===== src/rtl/ila_capture_controller_pkg.sv =====
// Shared encodings and default widths for the ILA capture controller and its trigger matcher.
// The width macros can be overridden on the command line; depth is always 2**ADDR_WIDTH.
`ifndef DATA_WIDTH
`define DATA_WIDTH 8
`endif
`ifndef ADDR_WIDTH
`define ADDR_WIDTH 10
`endif
`ifndef HOLDOFF_WIDTH
`define HOLDOFF_WIDTH 8
`endif

package ila_capture_controller_pkg;

  typedef enum logic [2:0] {
    ST_IDLE    = 3'd0,
    ST_RST     = 3'd1,
    ST_PRIME   = 3'd2,
    ST_ARMED   = 3'd3,
    ST_STOP    = 3'd4,
    ST_DONE    = 3'd5,
    ST_FETCH   = 3'd6,
    ST_PRESENT = 3'd7
  } ila_state_e;

  typedef enum logic [1:0] {
    OP_NOP   = 2'd0,
    OP_ARM   = 2'd1,
    OP_ABORT = 2'd2,
    OP_READ  = 2'd3
  } ila_op_e;

  localparam int ADDR_W = `ADDR_WIDTH;
  localparam int DEPTH  = 1 << ADDR_W;

endpackage


===== src/rtl/ila_trigger_match.sv =====
// Registered mask/value compare of the probe bus plus a one-shot trigger pulse.
// Pulse is combinational from registered state; the one-shot is re-enabled only by clear.
module ila_trigger_match
  import ila_capture_controller_pkg::*;
#(
  parameter int DATA_WIDTH = `DATA_WIDTH
) (
  input  logic                  clk,
  input  logic                  reset,
  input  logic                  clear,
  input  logic                  enable,
  input  logic                  auto_hit,
  input  logic [DATA_WIDTH-1:0] probe,
  input  logic [DATA_WIDTH-1:0] mask,
  input  logic [DATA_WIDTH-1:0] value,
  output logic                  pulse
);

  logic match_q;
  logic fired_q;

  always_ff @(posedge clk or negedge reset) begin
    if (!reset) begin
      match_q <= 1'b0;
      fired_q <= 1'b0;
    end else begin
      match_q <= ((probe & mask) == (value & mask));
      if (clear) begin
        fired_q <= 1'b0;
      end else if (pulse) begin
        fired_q <= 1'b1;
      end
    end
  end

  assign pulse = enable && !fired_q && (match_q || auto_hit);

endmodule


===== src/rtl/ila_capture_controller.sv =====
// Sequences one ILA capture (reset, prime, trigger, stop) then streams the buffer oldest-first,
// one sample per two cycles at best, holding rd_data/rd_valid while rd_ready is low. ILA_AUTO_TRIG_EN adds a timeout trigger.
module ila_capture_controller
  import ila_capture_controller_pkg::*;
#(
  parameter int DATA_WIDTH    = `DATA_WIDTH,
  parameter int ADDR_WIDTH    = `ADDR_WIDTH,
  parameter int HOLDOFF_WIDTH = `HOLDOFF_WIDTH
`ifdef ILA_AUTO_TRIG_EN
  ,
  parameter int TIMEOUT_WIDTH = 16
`endif
) (
  input  logic                     clk,
  input  logic                     reset,
  input  logic                     cmd_valid,
  output logic                     cmd_ready,
  input  logic [1:0]               cmd_op,
  input  logic [HOLDOFF_WIDTH-1:0] cmd_holdoff,
  input  logic [DATA_WIDTH-1:0]    cmd_mask,
  input  logic [DATA_WIDTH-1:0]    cmd_value,
  input  logic [DATA_WIDTH-1:0]    probe,
  output logic                     la_reset,
  output logic                     la_trigger,
  output logic [HOLDOFF_WIDTH-1:0] la_holdoff,
  input  logic                     la_primed,
  input  logic                     la_stopped,
  input  logic [ADDR_WIDTH-1:0]    la_waddr,
  output logic [ADDR_WIDTH-1:0]    la_raddr,
  input  logic [DATA_WIDTH-1:0]    la_rdata,
  output logic                     rd_valid,
  input  logic                     rd_ready,
  output logic [DATA_WIDTH-1:0]    rd_data,
  output logic                     rd_last,
  output logic [2:0]               state,
  output logic                     auto_trig
);

  ila_state_e state_q, state_d;

  logic                     live_q;
  logic                     rst_cnt_q;
  logic                     abort_q;
  logic [HOLDOFF_WIDTH-1:0] holdoff_q;
  logic [DATA_WIDTH-1:0]    mask_q;
  logic [DATA_WIDTH-1:0]    value_q;
  logic [DATA_WIDTH-1:0]    rd_data_q;
  logic [ADDR_WIDTH-1:0]    raddr_q;
  logic [ADDR_WIDTH-1:0]    count_q;

  logic cmd_fire;
  logic arm_go;
  logic abort_go;
  logic read_go;
  logic rd_hs;
  logic trig_pulse;
  logic auto_hit;

  assign cmd_ready = live_q && (state_q != ST_RST);
  assign la_reset  = !live_q || (state_q == ST_RST);
  assign rd_valid  = (state_q == ST_PRESENT);
  assign rd_last   = rd_valid && (&count_q);

  assign cmd_fire = cmd_valid && cmd_ready;
  assign arm_go   = cmd_fire && (cmd_op == OP_ARM) &&
                    ((state_q == ST_IDLE) || (state_q == ST_DONE));
  assign abort_go = cmd_fire && (cmd_op == OP_ABORT);
  assign read_go  = cmd_fire && (cmd_op == OP_READ) && (state_q == ST_DONE);
  // An abort wins over a coincident handshake so the partial stream ends cleanly.
  assign rd_hs    = rd_valid && rd_ready && !abort_go;

  ila_trigger_match #(
    .DATA_WIDTH (DATA_WIDTH)
  ) u_trigger_match (
    .clk      (clk),
    .reset    (reset),
    .clear    (arm_go),
    .enable   (state_q == ST_ARMED),
    .auto_hit (auto_hit),
    .probe    (probe),
    .mask     (mask_q),
    .value    (value_q),
    .pulse    (trig_pulse)
  );

  always_comb begin
    state_d = state_q;
    case (state_q)
      ST_IDLE:    if (arm_go) state_d = ST_RST;
      ST_RST:     if (rst_cnt_q) state_d = abort_q ? ST_IDLE : ST_PRIME;
      ST_PRIME:   if (la_primed) state_d = ST_ARMED;
      ST_ARMED:   if (trig_pulse) state_d = ST_STOP;
      ST_STOP:    if (la_stopped) state_d = ST_DONE;
      ST_DONE: begin
        if (arm_go) begin
          state_d = ST_RST;
        end else if (read_go) begin
          state_d = ST_FETCH;
        end
      end
      ST_FETCH:   state_d = ST_PRESENT;
      ST_PRESENT: if (rd_hs) state_d = (&count_q) ? ST_IDLE : ST_FETCH;
      default:    state_d = ST_IDLE;
    endcase
    if (abort_go) begin
      state_d = ST_RST;
    end
  end

  always_ff @(posedge clk or negedge reset) begin
    if (!reset) begin
      state_q   <= ST_IDLE;
      live_q    <= 1'b0;
      rst_cnt_q <= 1'b0;
      abort_q   <= 1'b0;
      holdoff_q <= '0;
      mask_q    <= '0;
      value_q   <= '0;
      raddr_q   <= '0;
      count_q   <= '0;
      rd_data_q <= '0;
    end else begin
      live_q    <= 1'b1;
      state_q   <= state_d;
      // Two-cycle core reset: counter is 0 on entry and 1 on the final RST cycle.
      rst_cnt_q <= (state_q == ST_RST) && !rst_cnt_q;

      if (abort_go) begin
        abort_q <= 1'b1;
      end else if ((state_q == ST_RST) && rst_cnt_q) begin
        abort_q <= 1'b0;
      end

      if (arm_go) begin
        holdoff_q <= cmd_holdoff;
        mask_q    <= cmd_mask;
        value_q   <= cmd_value;
      end

      if (read_go) begin
        raddr_q <= la_waddr;
        count_q <= '0;
      end else if (rd_hs) begin
        raddr_q <= raddr_q + 1'b1;
        count_q <= count_q + 1'b1;
      end

      if (state_q == ST_FETCH) begin
        rd_data_q <= la_rdata;
      end
    end
  end

`ifdef ILA_AUTO_TRIG_EN
  logic [TIMEOUT_WIDTH-1:0] to_cnt_q;
  logic                     auto_q;

  // Counter restarts on every ARMED entry and saturates at all-ones, which is the expiry.
  always_ff @(posedge clk or negedge reset) begin
    if (!reset) begin
      to_cnt_q <= '0;
      auto_q   <= 1'b0;
    end else begin
      if (state_q != ST_ARMED) begin
        to_cnt_q <= '0;
      end else if (!auto_hit) begin
        to_cnt_q <= to_cnt_q + 1'b1;
      end
      if (arm_go) begin
        auto_q <= 1'b0;
      end else if (trig_pulse && auto_hit) begin
        auto_q <= 1'b1;
      end
    end
  end

  assign auto_hit  = &to_cnt_q;
  assign auto_trig = auto_q;
`else
  assign auto_hit  = 1'b0;
  assign auto_trig = 1'b0;
`endif

  assign la_trigger = trig_pulse;
  assign la_holdoff = holdoff_q;
  assign la_raddr   = raddr_q;
  assign rd_data    = rd_data_q;
  assign state      = state_q;

endmodule


===== config.mk =====
export PLATFORM = asap7
export DESIGN_NAME = ila_capture_controller
export DESIGN_NICKNAME = d
export VERILOG_FILES = /design/src/rtl/ila_capture_controller_pkg.sv /design/src/rtl/ila_trigger_match.sv /design/src/rtl/ila_capture_controller.sv
export SDC_FILE = /design/constraint.sdc
export NUM_CORES = 1
export LEC_CHECK = 0
export BUFFER_PORTS_ARGS = -buffer_cell BUFx2_ASAP7_75t_R
export CAP_MARGIN = 10
export CORE_MARGIN = 0.75
export CORE_UTILIZATION = 49
export CORNER = BC
export DETAILED_ROUTE_END_ITERATION = 10
export PLACE_DENSITY = 0.76
export SLEW_MARGIN = 20
export SYNTH_ARGS = -nofsm -noshare
export SYNTH_HDL_FRONTEND = slang
export SYNTH_SLANG_ARGS = --single-unit

===== constraint.sdc =====
# times in ps, capacitances in fF
create_clock -name clk -period 200 [get_ports clk]
set_input_delay 20 -clock clk [delete_from_list [all_inputs] [get_ports clk]]
set_output_delay 20 -clock clk [all_outputs]
set_load 1 [all_outputs]

==> flow_summary.yaml, run 1 <==
routing:
  vias_per_cell: 6.055
  vias: 4099
  dr.pass1.iters: 4
  ant_nets: 0
  drc_errors: 0
  wl_per_cell_um: 1.554
  wl_um: 1052
  first_iter_violations: 96
hold_path:
  min_from: "la_waddr[0]"
  whs_path_depth: 3
  min_path_type: "in2reg"
  whs_endpoint: "la_raddr[0]$_DFFE_PN0P_"
global_route:
  overflow: 0
  grt_pass1_vias: 3953
  grt_pass1_wl_um: 1712
  grt_max_degree: 25
  grt_use_total_pct: 10.61
finish:
  register_area_um2: 22.74
  diodes: 0
  layout-drive-gt1-share_pct: 52.88
  nets: 661
  final_cell_area_um2: 71.91
  synthToLayoutAreaGrowth_pct: 56.22
  fillers: 397
  multi_input_area_um2: 21.39
synthesis:
  yosysMostFrequentCell: "DFFASRHQNx1"
  synth_fa_ha_area_share_pct: 0
  yosys_warnings: 1
  yosysTopAreaCell: "DFFASRHQNx1"
  synth-async-reset-ratio_pct: 100.0
  synth-seq-cells: 60
  synth-compound-area-share_pct: 16.09
  synth_cell_types: 35
  syn_area_um2: 46.03
  postSynthAreaPerCell_um2: 0.1447
  synth_comb_area_leader: "simple AND/OR/NAND/NOR gates"
  ys_top_cells_by_area: "DFFASRHQNx1 49%, AO21x1 8.2%, NOR2x1 6.5%, XOR2x2 4.2%, INVx1 4.0%"
  syn_inst: 318
  ys.flop_type: "DFFASRHQNx1"
  synth_top_area_share_pct: 49.41
  synth_xor_area_share_pct: 5.226
  synthTopCellsByCount: "60 x DFFASRHQNx1, 43 x AO21x1, 42 x INVx1"
  yosys.area_share.simple_pct: 21.92
  ys_seq_area_share_pct: 49.41
critical_path:
  cp-start-kind: "flop"
  regToRegSetupSlack_ps: -9
  end_kind: "output pin"
  crit_path_frequent_cell: "OR4x2"
  slowest_delay_ps: 45
  crit_path_max_fanout: 2
  crit_slowest_cell: "DFFASRHQNx1"
  cp.arrival_ps: 230
  r2r-start: "state[1]$_DFFE_PN0P_"
  crit_family: "simple AND/OR/NAND/NOR gates"
  reg2reg_to: "count_q[3]$_DFFE_PN0P_"
  cp_num_buf_inv: 2
  crit_path_cell_trace: "OR5x1 > OR4x2 > OR3x1 > OR4x2 > INVx2 > BUFx3"
  reg2reg_depth: 7
  crit_required_ps: 180
  timing.setup.critical_path_class: "reg2out"
power:
  p_int_w: 0.001756
  p_sw_w: 0.0008891
  power_frac_comb_pct: 51.8
  p_total_w: 0.002645
  power_leakage_nw: 41.37
  ir_worst_vdd_uv: 10340
  power_frac_seq_pct: 34.6
  clockPowerShare_pct: 13.6
  p_per_area_mw_per_mm2: 36780
  switching_share_pct: 33.61
place:
  post_dp_cell_area_um2: 60.04
  portBuffers: 91
  dp_slack_ps: -9.929
  dp_hpwl_um: 705.3
  place_congestion: 0.6069
floorplanning:
  initial_core_util_pct: 50.39
  die_w_um: 11.19
  die_y_um: 11.19
  rows: 35
  core_um2: 91.34
  ioPinCount: 93
  die_area_um2: 125.3
timing:
  worst_slew_pin_slew_ps: 85.22
  hold_violations: 0
  setup_ws_ps: -49.84
  max_slew_margin_pct: 73.37
  fin_crit_ps: 249.8
  post-route-period-util_pct: 124.9
  finalMaxSlewViolations: 0
  max_freq_mhz: 4003
  fin_skew_ps: 4.104
  setup_violations: 30
  rsz0062_at_grt: "true"
  worst_hold_slack_ps: 3.861
clocking:
  cts_sinks: 60
  numCtsBuffers: 9
  clock_latency_ps: 46
  cts_root_buf: "BUFx2"
  clock_path_buffers: 2
  cts-htree-levels: 3
  path_clk_slew_ps: 22
  cts_tree: "done"
status:
  violations: "negative setup slack"
  outcome: "complete, but fails checks"
job:
  drv_cap: 0
-- per-layer routing --
layer / share of wire [%] / wire length (um) / global-route usage [%]
M7: 0 / 0 / 0
M6: 0 / 0 / 0
M4: 12 / 128 / 4.031
M2: 33 / 350 / 22.61
M5: 3.7 / 39 / 3.342
M3: 51 / 534 / 21.97
-- worst register-to-register path: stages, from the launching register on --
cell and delay [ps]:
DFFASRHQNx1 46, BUFx6f 17, BUFx6f 14, OR5x2 43, BUFx6f 21, OR4x1 27, NAND2x1 10, AND3x1 19
-- cells in the final DEF (no fill, tap or decap), types with 3 or more instances in the layout --
master / netlist / routed
BUFx2: 6 / 174
TIEHIx1: 1 / 61
DFFASRHQNx1: 60 / 60
AO21x1: 43 / 43
BUFx3: 8 / 43
INVx1: 42 / 40
NOR2x1: 34 / 19
OR3x1: 17 / 16
NOR2x2: 0 / 15
BUFx6f: 0 / 14
XOR2x2: 12 / 12
AND2x2: 15 / 11
NAND2x1: 11 / 10
AND3x1: 10 / 9
OR4x1: 6 / 6
OA211x2: 6 / 6
OA22x2: 5 / 5
OR2x2: 4 / 4
AND2x4: 1 / 4
AND4x1: 5 / 4
OAI21x1: 4 / 4
BUFx12f: 0 / 4
INVx4: 1 / 3
INVx2: 2 / 3
OR4x2: 3 / 3
XNOR2x2: 3 / 3
AOI21x1: 3 / 3
AO32x1: 3 / 3
BUFx12: 0 / 3
BUFx4f: 1 / 3
-- power groups by stage --
stage	combinational [W]	sequential [W]	clock (W)
floorplan	0.000795	0.000916	0
global placement	0.00114	0.000908	0
detailed placement	0.00115	0.000912	0
CTS	0.00127	0.000896	0.000362
global route	0.00142	0.000927	0.000376
finish	0.00137	0.000915	0.000360
-- cell type report --
class	count	area share (%)
Clock buffer	13	2.129
Clock inverter	2	0.2230
Inverter	45	2.920
Multi-Input combinational cell	196	29.74
Sequential cell	60	31.63
Tap cell	70	2.839
Tie cell	62	3.771
Timing Repair Buffer	229	26.74
-- stage by stage --
stage / TNS (ps) / cells / util, %
2_1_floorplan: -31.22 / 378 / -
3_3_place_gp: -8.896 / 564 / 65.73
3_5_place_dp: -13.17 / 564 / 65.73
4_1_cts: -117.2 / 667 / 75.45
5_1_grt: -300.0 / 677 / 78.72
6_report: -152.1 / 677 / 78.72
-- cells by family (layout without fill, tap and decap cells) --
kind of cell    Yosys count  count (layout)
flops                    60              60
simple gates            110             110
other cells               2              62
buf+inv                  60             289
compound gates           71              71
xor+xnor                 15              15
-- registers in the layout, summed over array words and instances (netlist names), 3 cells and up --
name        flops
la_holdoff      8
mask_q          8
rd_data         8
value_q         8
count_q        10
state           3
la_raddr       10
-- what timing repair did --
| action | CTS | global route |
|---|---|---|
| setup buffers | 11 | 5 |
| cloned | 1 | 4 |
| hold buffers | 77 | 1 |
| endpoints found under the setup margin | 13 | 45 |
| resized for setup | 21 | 38 |
| pin swaps | 18 | 15 |
| endpoints found under the hold margin | 68 | 1 |
-- how the worst max path moves through the flow --
stage,start,endpoint,slack [ps],cells after the start
finish,count_q[4]$_DFFE_PN0P_,rd_last,-50,6
detailed placement,count_q[3]$_DFFE_PN0P_,rd_last,-10,6
floorplan,count_q[0]$_DFFE_PN0P_,rd_last,-15,5
CTS,count_q[4]$_DFFE_PN0P_,rd_last,-52,6
global route,count_q[4]$_DFFE_PN0P_,rd_last,-59,6
global placement,count_q[4]$_DFFE_PN0P_,rd_last,-9,6
(Power assumes the default switching activity.)
==> run 2: changes to the inputs <==
--- a/config.mk
+++ b/config.mk
@@ -15,4 +15,6 @@
 export SLEW_MARGIN = 20
 export SYNTH_ARGS = -nofsm -noshare
 export SYNTH_HDL_FRONTEND = slang
+export SYNTH_HIERARCHICAL = 1
+export SYNTH_MINIMUM_KEEP_SIZE = 0
 export SYNTH_SLANG_ARGS = --single-unit
==> flow_summary.yaml, run 2 <==
routing:
  first_iter_violations: 100
  ant_nets: 0
  dr.pass1.iters: 4
  vias_per_cell: 6.229
  vias: 4460
  wl_um: 1252
  wl_per_cell_um: 1.749
  drc_errors: 0
synthesis:
  postSynthAreaPerCell_um2: 0.1391
  ys_top_cells_by_area: "DFFASRHQNx1 47%, AO21x1 7.5%, OA21x2 6.5%, INVx1 5.2%, NOR2x1 2.9%"
  yosys_warnings: 33
  yosysMostFrequentCell: "DFFASRHQNx1"
  synth-seq-cells: 60
  synth_top_area_share_pct: 46.72
  syn_area_um2: 48.68
  synth_cell_types: 38
  synth-async-reset-ratio_pct: 100.0
  syn_inst: 350
  yosysTopAreaCell: "DFFASRHQNx1"
  synthTopCellsByCount: "60 x DFFASRHQNx1, 58 x INVx1, 42 x AO21x1"
  ys_seq_area_share_pct: 46.72
  ys.flop_type: "DFFASRHQNx1"
timing:
  post-route-period-util_pct: 106.9
  hold_violations: 0
  fin_skew_ps: 4.053
  setup_violations: 31
  worst_slew_pin_slew_ps: 87.28
  setup_ws_ps: -13.82
  worst_hold_slack_ps: 4.671
  setup_tns_ps: -183.2
  fin_crit_ps: 213.8
  finalMaxSlewViolations: 0
  rsz0062_at_grt: "true"
  max_freq_mhz: 4677
  max_slew_margin_pct: 72.73
global_route:
  overflow: 0
  grt_pass1_wl_um: 1920
  grt_max_degree: 34
  grt_use_total_pct: 11.08
  grt_pass1_vias: 4273
place:
  dp_hpwl_um: 739.4
  post_dp_cell_area_um2: 61.72
  portBuffers: 91
  dp_slack_ps: -2.420
  place_congestion: 0.5865
finish:
  layout_common_cells: "178 x BUFx2, 61 x TIEHIx1, 60 x DFFASRHQNx1, 57 x INVx1, 49 x BUFx3"
  synthToLayoutAreaGrowth_pct: 51.42
  final_common_cell: "BUFx2"
  final_cell_area_um2: 73.72
  nets: 697
  layout-drive-gt1-share_pct: 52.95
  final_util_pct: 76.33
  diodes: 0
critical_path:
  crit_required_ps: 180
  crit_path_max_fanout: 2
  critPathLaunch: "count_q[0]$_DFFE_PN0P_"
  reg2reg_depth: 9
  r2r-start: "state[0]$_DFFE_PN0P_"
  regToRegSetupSlack_ps: -12
  crit_end: "rd_last"
  cp.arrival_ps: 194
  cp-start-kind: "flop"
  end_kind: "output pin"
  timing.setup.critical_path_class: "reg2out"
  reg2reg_to: "state[1]$_DFFE_PN0P_"
clocking:
  cts_tree: "done"
  cts_root_buf: "BUFx2"
  clock_latency_ps: 45
  cts-htree-levels: 3
  numCtsBuffers: 9
  clock_path_buffers: 2
  path_clk_slew_ps: 25
  cts_sinks: 60
status:
  outcome: "complete, but fails checks"
  violations: "negative setup slack"
floorplanning:
  initial_core_util_pct: 50.41
  ioPinCount: 93
  core_um2: 96.58
  rows: 36
  die_area_um2: 131.5
  die_w_um: 11.47
  die_y_um: 11.47
power:
  power_leakage_nw: 41.37
  p_per_area_mw_per_mm2: 37290
  ir_worst_vdd_uv: 11190
job:
  drv_cap: 0
hold_path:
  min_path_type: "in2reg"
  whs_path_depth: 4
run 2: cell types whose count changed after synthesis, sizes merged, moves of 6 or more:
| cell | change |
|---|---|
| NOR2 | -18 |
| OA21 | +30 |
| INV | +16 |
| AOI22 | +6 |
| OAI21 | +6 |
| AND2 | -7 |
run 2: critical path, stage by stage (launching register included):
cell and delay (ps):
DFFASRHQNx1 47, OR3x1 26, OR5x1 38, OR2x2 21, INVx2 5, BUFx3 11
run 2: repair_timing:
action / CTS / global route
hold buffers: 77 / 3
resized for setup: 16 / 19
gates cloned: 2 / 6
setup buffers: 16 / 11
endpoints found under the hold margin: 66 / 3
setup endpoints to repair: 35 / 38
pin swaps: 17 / 16
run 2: worst min-delay path by stage:
stage	startpoint	endpoint	slack (ps)
after floorplan	reset	abort_q$_DFFE_PN0P_	3
after global placement	la_rdata[3]	rd_data[3]$_DFFE_PN0P_	35
after detailed placement	la_rdata[3]	rd_data[3]$_DFFE_PN0P_	35
after CTS	la_waddr[3]	la_raddr[3]$_DFFE_PN0P_	0.8
after global routing	la_waddr[0]	la_raddr[0]$_DFFE_PN0P_	2
final	la_waddr[0]	la_raddr[0]$_DFFE_PN0P_	5
run 2: cell families after synthesis:
kind of cell	Yosys count	share of synthesized area, %
buffers and inverters	80	8.895
XOR/XNOR	12	3.953
AND/OR/NAND/NOR	88	16.92
flip-flops	60	46.72
AO/OA/AOI/OAI	107	23.24
other	3	0.2695
run 2: layout make-up:
cell class | count | area [um2]
fillers | 448 | 22.86
inverters | 61 | 2.770
tie cells | 63 | 2.756
clock inverters | 2 | 0.1604
well taps | 72 | 2.100
clock buffers | 14 | 1.589
multi-input cells | 207 | 22.13
repair buffers | 237 | 19.46
flip-flops and latches | 60 | 22.74
run 2: routing by layer:
metal,wire [um],GRT usage [%]
M6,0,0
M4,125,3.669
M5,39,3.275
M7,0,0
M2,411,23.21
M3,675,23.77
run 2: power breakdown:
group	total (W)	internal, W	switching [W]
sequential	0.000881	0.000753	0.000128
combinational	0.00151	0.000864	0.000645
clock	0.000359	0.000188	0.000171
total	0.00275	0.00180	0.000944
run 2: stage by stage:
step / power (W) / cells
2_1_floorplan: 0.001875 / 410
3_3_place_gp: 0.002164 / 585
3_5_place_dp: 0.002183 / 585
4_1_cts: 0.002672 / 696
5_1_grt: 0.002835 / 716
6_report: 0.002749 / 716
==> run 3: changes to the inputs <==
--- a/config.mk
+++ b/config.mk
@@ -5,10 +5,11 @@
 export SDC_FILE = /design/constraint.sdc
 export NUM_CORES = 1
 export LEC_CHECK = 0
+export ABC_AREA = 1
 export BUFFER_PORTS_ARGS = -buffer_cell BUFx2_ASAP7_75t_R
 export CAP_MARGIN = 10
 export CORE_MARGIN = 0.75
-export CORE_UTILIZATION = 49
+export CORE_UTILIZATION = 50
 export CORNER = BC
 export DETAILED_ROUTE_END_ITERATION = 10
 export PLACE_DENSITY = 0.76
==> flow_summary.yaml, run 3 <==
hold_path:
  min_path_type: "in2async"
routing:
  drc_errors: 0
  wl_um: 1148
  wl_per_cell_um: 1.547
  vias_per_cell: 5.960
  ant_nets: 0
  first_iter_violations: 87
  dr.pass1.iters: 3
  vias: 4422
clocking:
  clock_latency_ps: 45
  cts_sinks: 60
  cts-htree-levels: 3
  cts_tree: "done"
  path_clk_slew_ps: 21
  numCtsBuffers: 9
  clock_path_buffers: 2
  cts_root_buf: "BUFx2"
timing:
  worst_slew_pin_slew_ps: 76.90
  setup_ws_ps: -12.94
  post-route-period-util_pct: 106.5
  max_freq_mhz: 4696
  worst_hold_slack_ps: 4.802
  rsz0062_at_grt: "true"
  max_slew_margin_pct: 75.97
  fin_crit_ps: 212.9
  fin_skew_ps: 3.223
  hold_violations: 0
  setup_violations: 48
  finalMaxSlewViolations: 0
critical_path:
  crit_slowest_cell: "DFFASRHQNx1"
  crit_path_max_fanout: 5
  end_kind: "flop"
  crit_required_ps: 231
  crit_path_cell_trace: "BUFx3 > BUFx6f > INVx4 > NOR2x2 > NAND2x2 > INVx2 > NAND2x2 > NOR2x2 > NOR2x2 > BUFx6f > NAND2x2 > OAI21x1"
  timing.setup.critical_path_class: "reg2reg"
  crit_family: "simple AND/OR/NAND/NOR gates"
  cp_num_buf_inv: 5
  slowest_delay_ps: 41
  cp-start-kind: "flop"
  cp.arrival_ps: 244
synthesis:
  syn_area_um2: 55.70
  syn_inst: 413
  yosys_warnings: 33
  ys_seq_area_share_pct: 40.84
  synth_cell_types: 31
  ys_top_cells_by_area: "DFFASRHQNx1 41%, OAI21x1 6.5%, NAND2x1 6.3%, NOR2x1 6.0%, INVx1 5.5%"
  synth-async-reset-ratio_pct: 100.0
  yosysMostFrequentCell: "INVx1"
  synthTopCellsByCount: "70 x INVx1, 60 x DFFASRHQNx1, 40 x NAND2x1"
  postSynthAreaPerCell_um2: 0.1349
  ys.flop_type: "DFFASRHQNx1"
  synth-seq-cells: 60
  yosysTopAreaCell: "DFFASRHQNx1"
  synth_top_area_share_pct: 40.84
job:
  drv_cap: 0
global_route:
  grt_max_degree: 36
  overflow: 0
  grt_pass1_wl_um: 1956
  grt_pass1_vias: 4389
  grt_use_total_pct: 10.07
floorplanning:
  die_y_um: 12.05
  die_area_um2: 145.3
  ioPinCount: 93
  rows: 38
  initial_core_util_pct: 51.55
  core_um2: 108.0
  die_w_um: 12.05
finish:
  synthToLayoutAreaGrowth_pct: 40.92
  fillers: 530
  layout-drive-gt1-share_pct: 40.84
  final_util_pct: 72.65
  layout_common_cells: "143 x BUFx2, 67 x INVx1, 61 x TIEHIx1, 60 x DFFASRHQNx1, 36 x BUFx3"
  final_common_cell: "BUFx2"
  nets: 720
  diodes: 0
power:
  p_per_area_mw_per_mm2: 32970
  power_leakage_nw: 45.93
  ir_worst_vdd_uv: 12330
place:
  dp_slack_ps: -1.759
  place_congestion: 0.5760
  portBuffers: 91
  dp_hpwl_um: 820.2
status:
  outcome: "complete, but fails checks"
  violations: "negative setup slack"
## run 3: logic make-up after synthesis
logic type      count (synthesis)  synth area share [%]
compound gates                 89                 17.25
simple gates                  155                 28.51
flops                          60                 40.84
buf+inv                        92                 9.136
xor+xnor                       14                 4.031
other cells                     3                0.2356
## run 3: final cells by class
type / count / area (um2) / area share (%)
Tie cell: 63 / 2.756 / 3.511
Sequential cell: 60 / 22.74 / 28.98
Tap cell: 76 / 2.216 / 2.824
Clock buffer: 15 / 1.662 / 2.118
Multi-Input combinational cell: 258 / 28.71 / 36.58
Inverter: 75 / 3.528 / 4.496
Timing Repair Buffer: 195 / 16.87 / 21.49
## run 3: power by group
part / leakage (nW) / internal (W) / total (W) / switching (W)
clock network: 1.27 / 0.000188 / 0.000347 / 0.000158
logic: 37.9 / 0.000688 / 0.00143 / 0.000741
registers: 6.77 / 0.000701 / 0.000811 / 0.000110
total: 45.9 / 0.00158 / 0.00259 / 0.00101
## run 3: worst min-delay path, stage by stage
cell,delay (ps)
BUFx2,10
BUFx2,11
BUFx2,31
## run 3: final timing paths
path,start,end,slack (ps),cells after the start
hold / removal,reset,rd_data[1]$_DFFE_PN0P_,5,3
setup reg to reg,state[1]$_DFFE_PN0P_,la_raddr[0]$_DFFE_PN0P_,-13,12
min in group clk,cmd_mask[5],mask_q[5]$_DFFE_PN0P_,6,4
setup / recovery,state[1]$_DFFE_PN0P_,la_raddr[0]$_DFFE_PN0P_,-13,12
max in group asynchronous,reset,live_q$_DFF_PN0_,128,4
hold reg to reg,abort_q$_DFFE_PN0P_,abort_q$_DFFE_PN0P_,39,1
## run 3: metrics by stage
| stage | cells | instance area (um2) | total power, W | setup TNS, ps |
|---|---|---|---|---|
| floorplan | 473 | 58.54 | 0.001819 | -108.1 |
| global placement | 657 | 69.52 | 0.002084 | 0 |
| global route | 742 | 78.48 | 0.002681 | -675.7 |
| finish | 742 | 78.48 | 0.002587 | -361.2 |
| CTS | 737 | 77.16 | 0.002551 | -331.6 |
| detailed placement | 657 | 69.52 | 0.002105 | -4.796 |
## run 3: layer usage
metal	vias up	part of all wire (%)	track usage [%]	wire length [um]
M6	0	0	0	0
M1	1731	-	-	-
M2	2395	36	21.65	419
M3	243	51	20.98	581
M4	53	9.8	3.424	112
M5	0	3.0	3.151	35
M7	-	0	0	0
## run 3: timing repair
item                                    in CTS  in global routing
endpoints found under the setup margin      16                 59
gates cloned                                 1                  1
gates resized for setup                     21                 13
setup buffers                               18                  5
hold endpoints to repair                    65                  0
hold buffers                                46                  0
pin swaps                                   25                 13
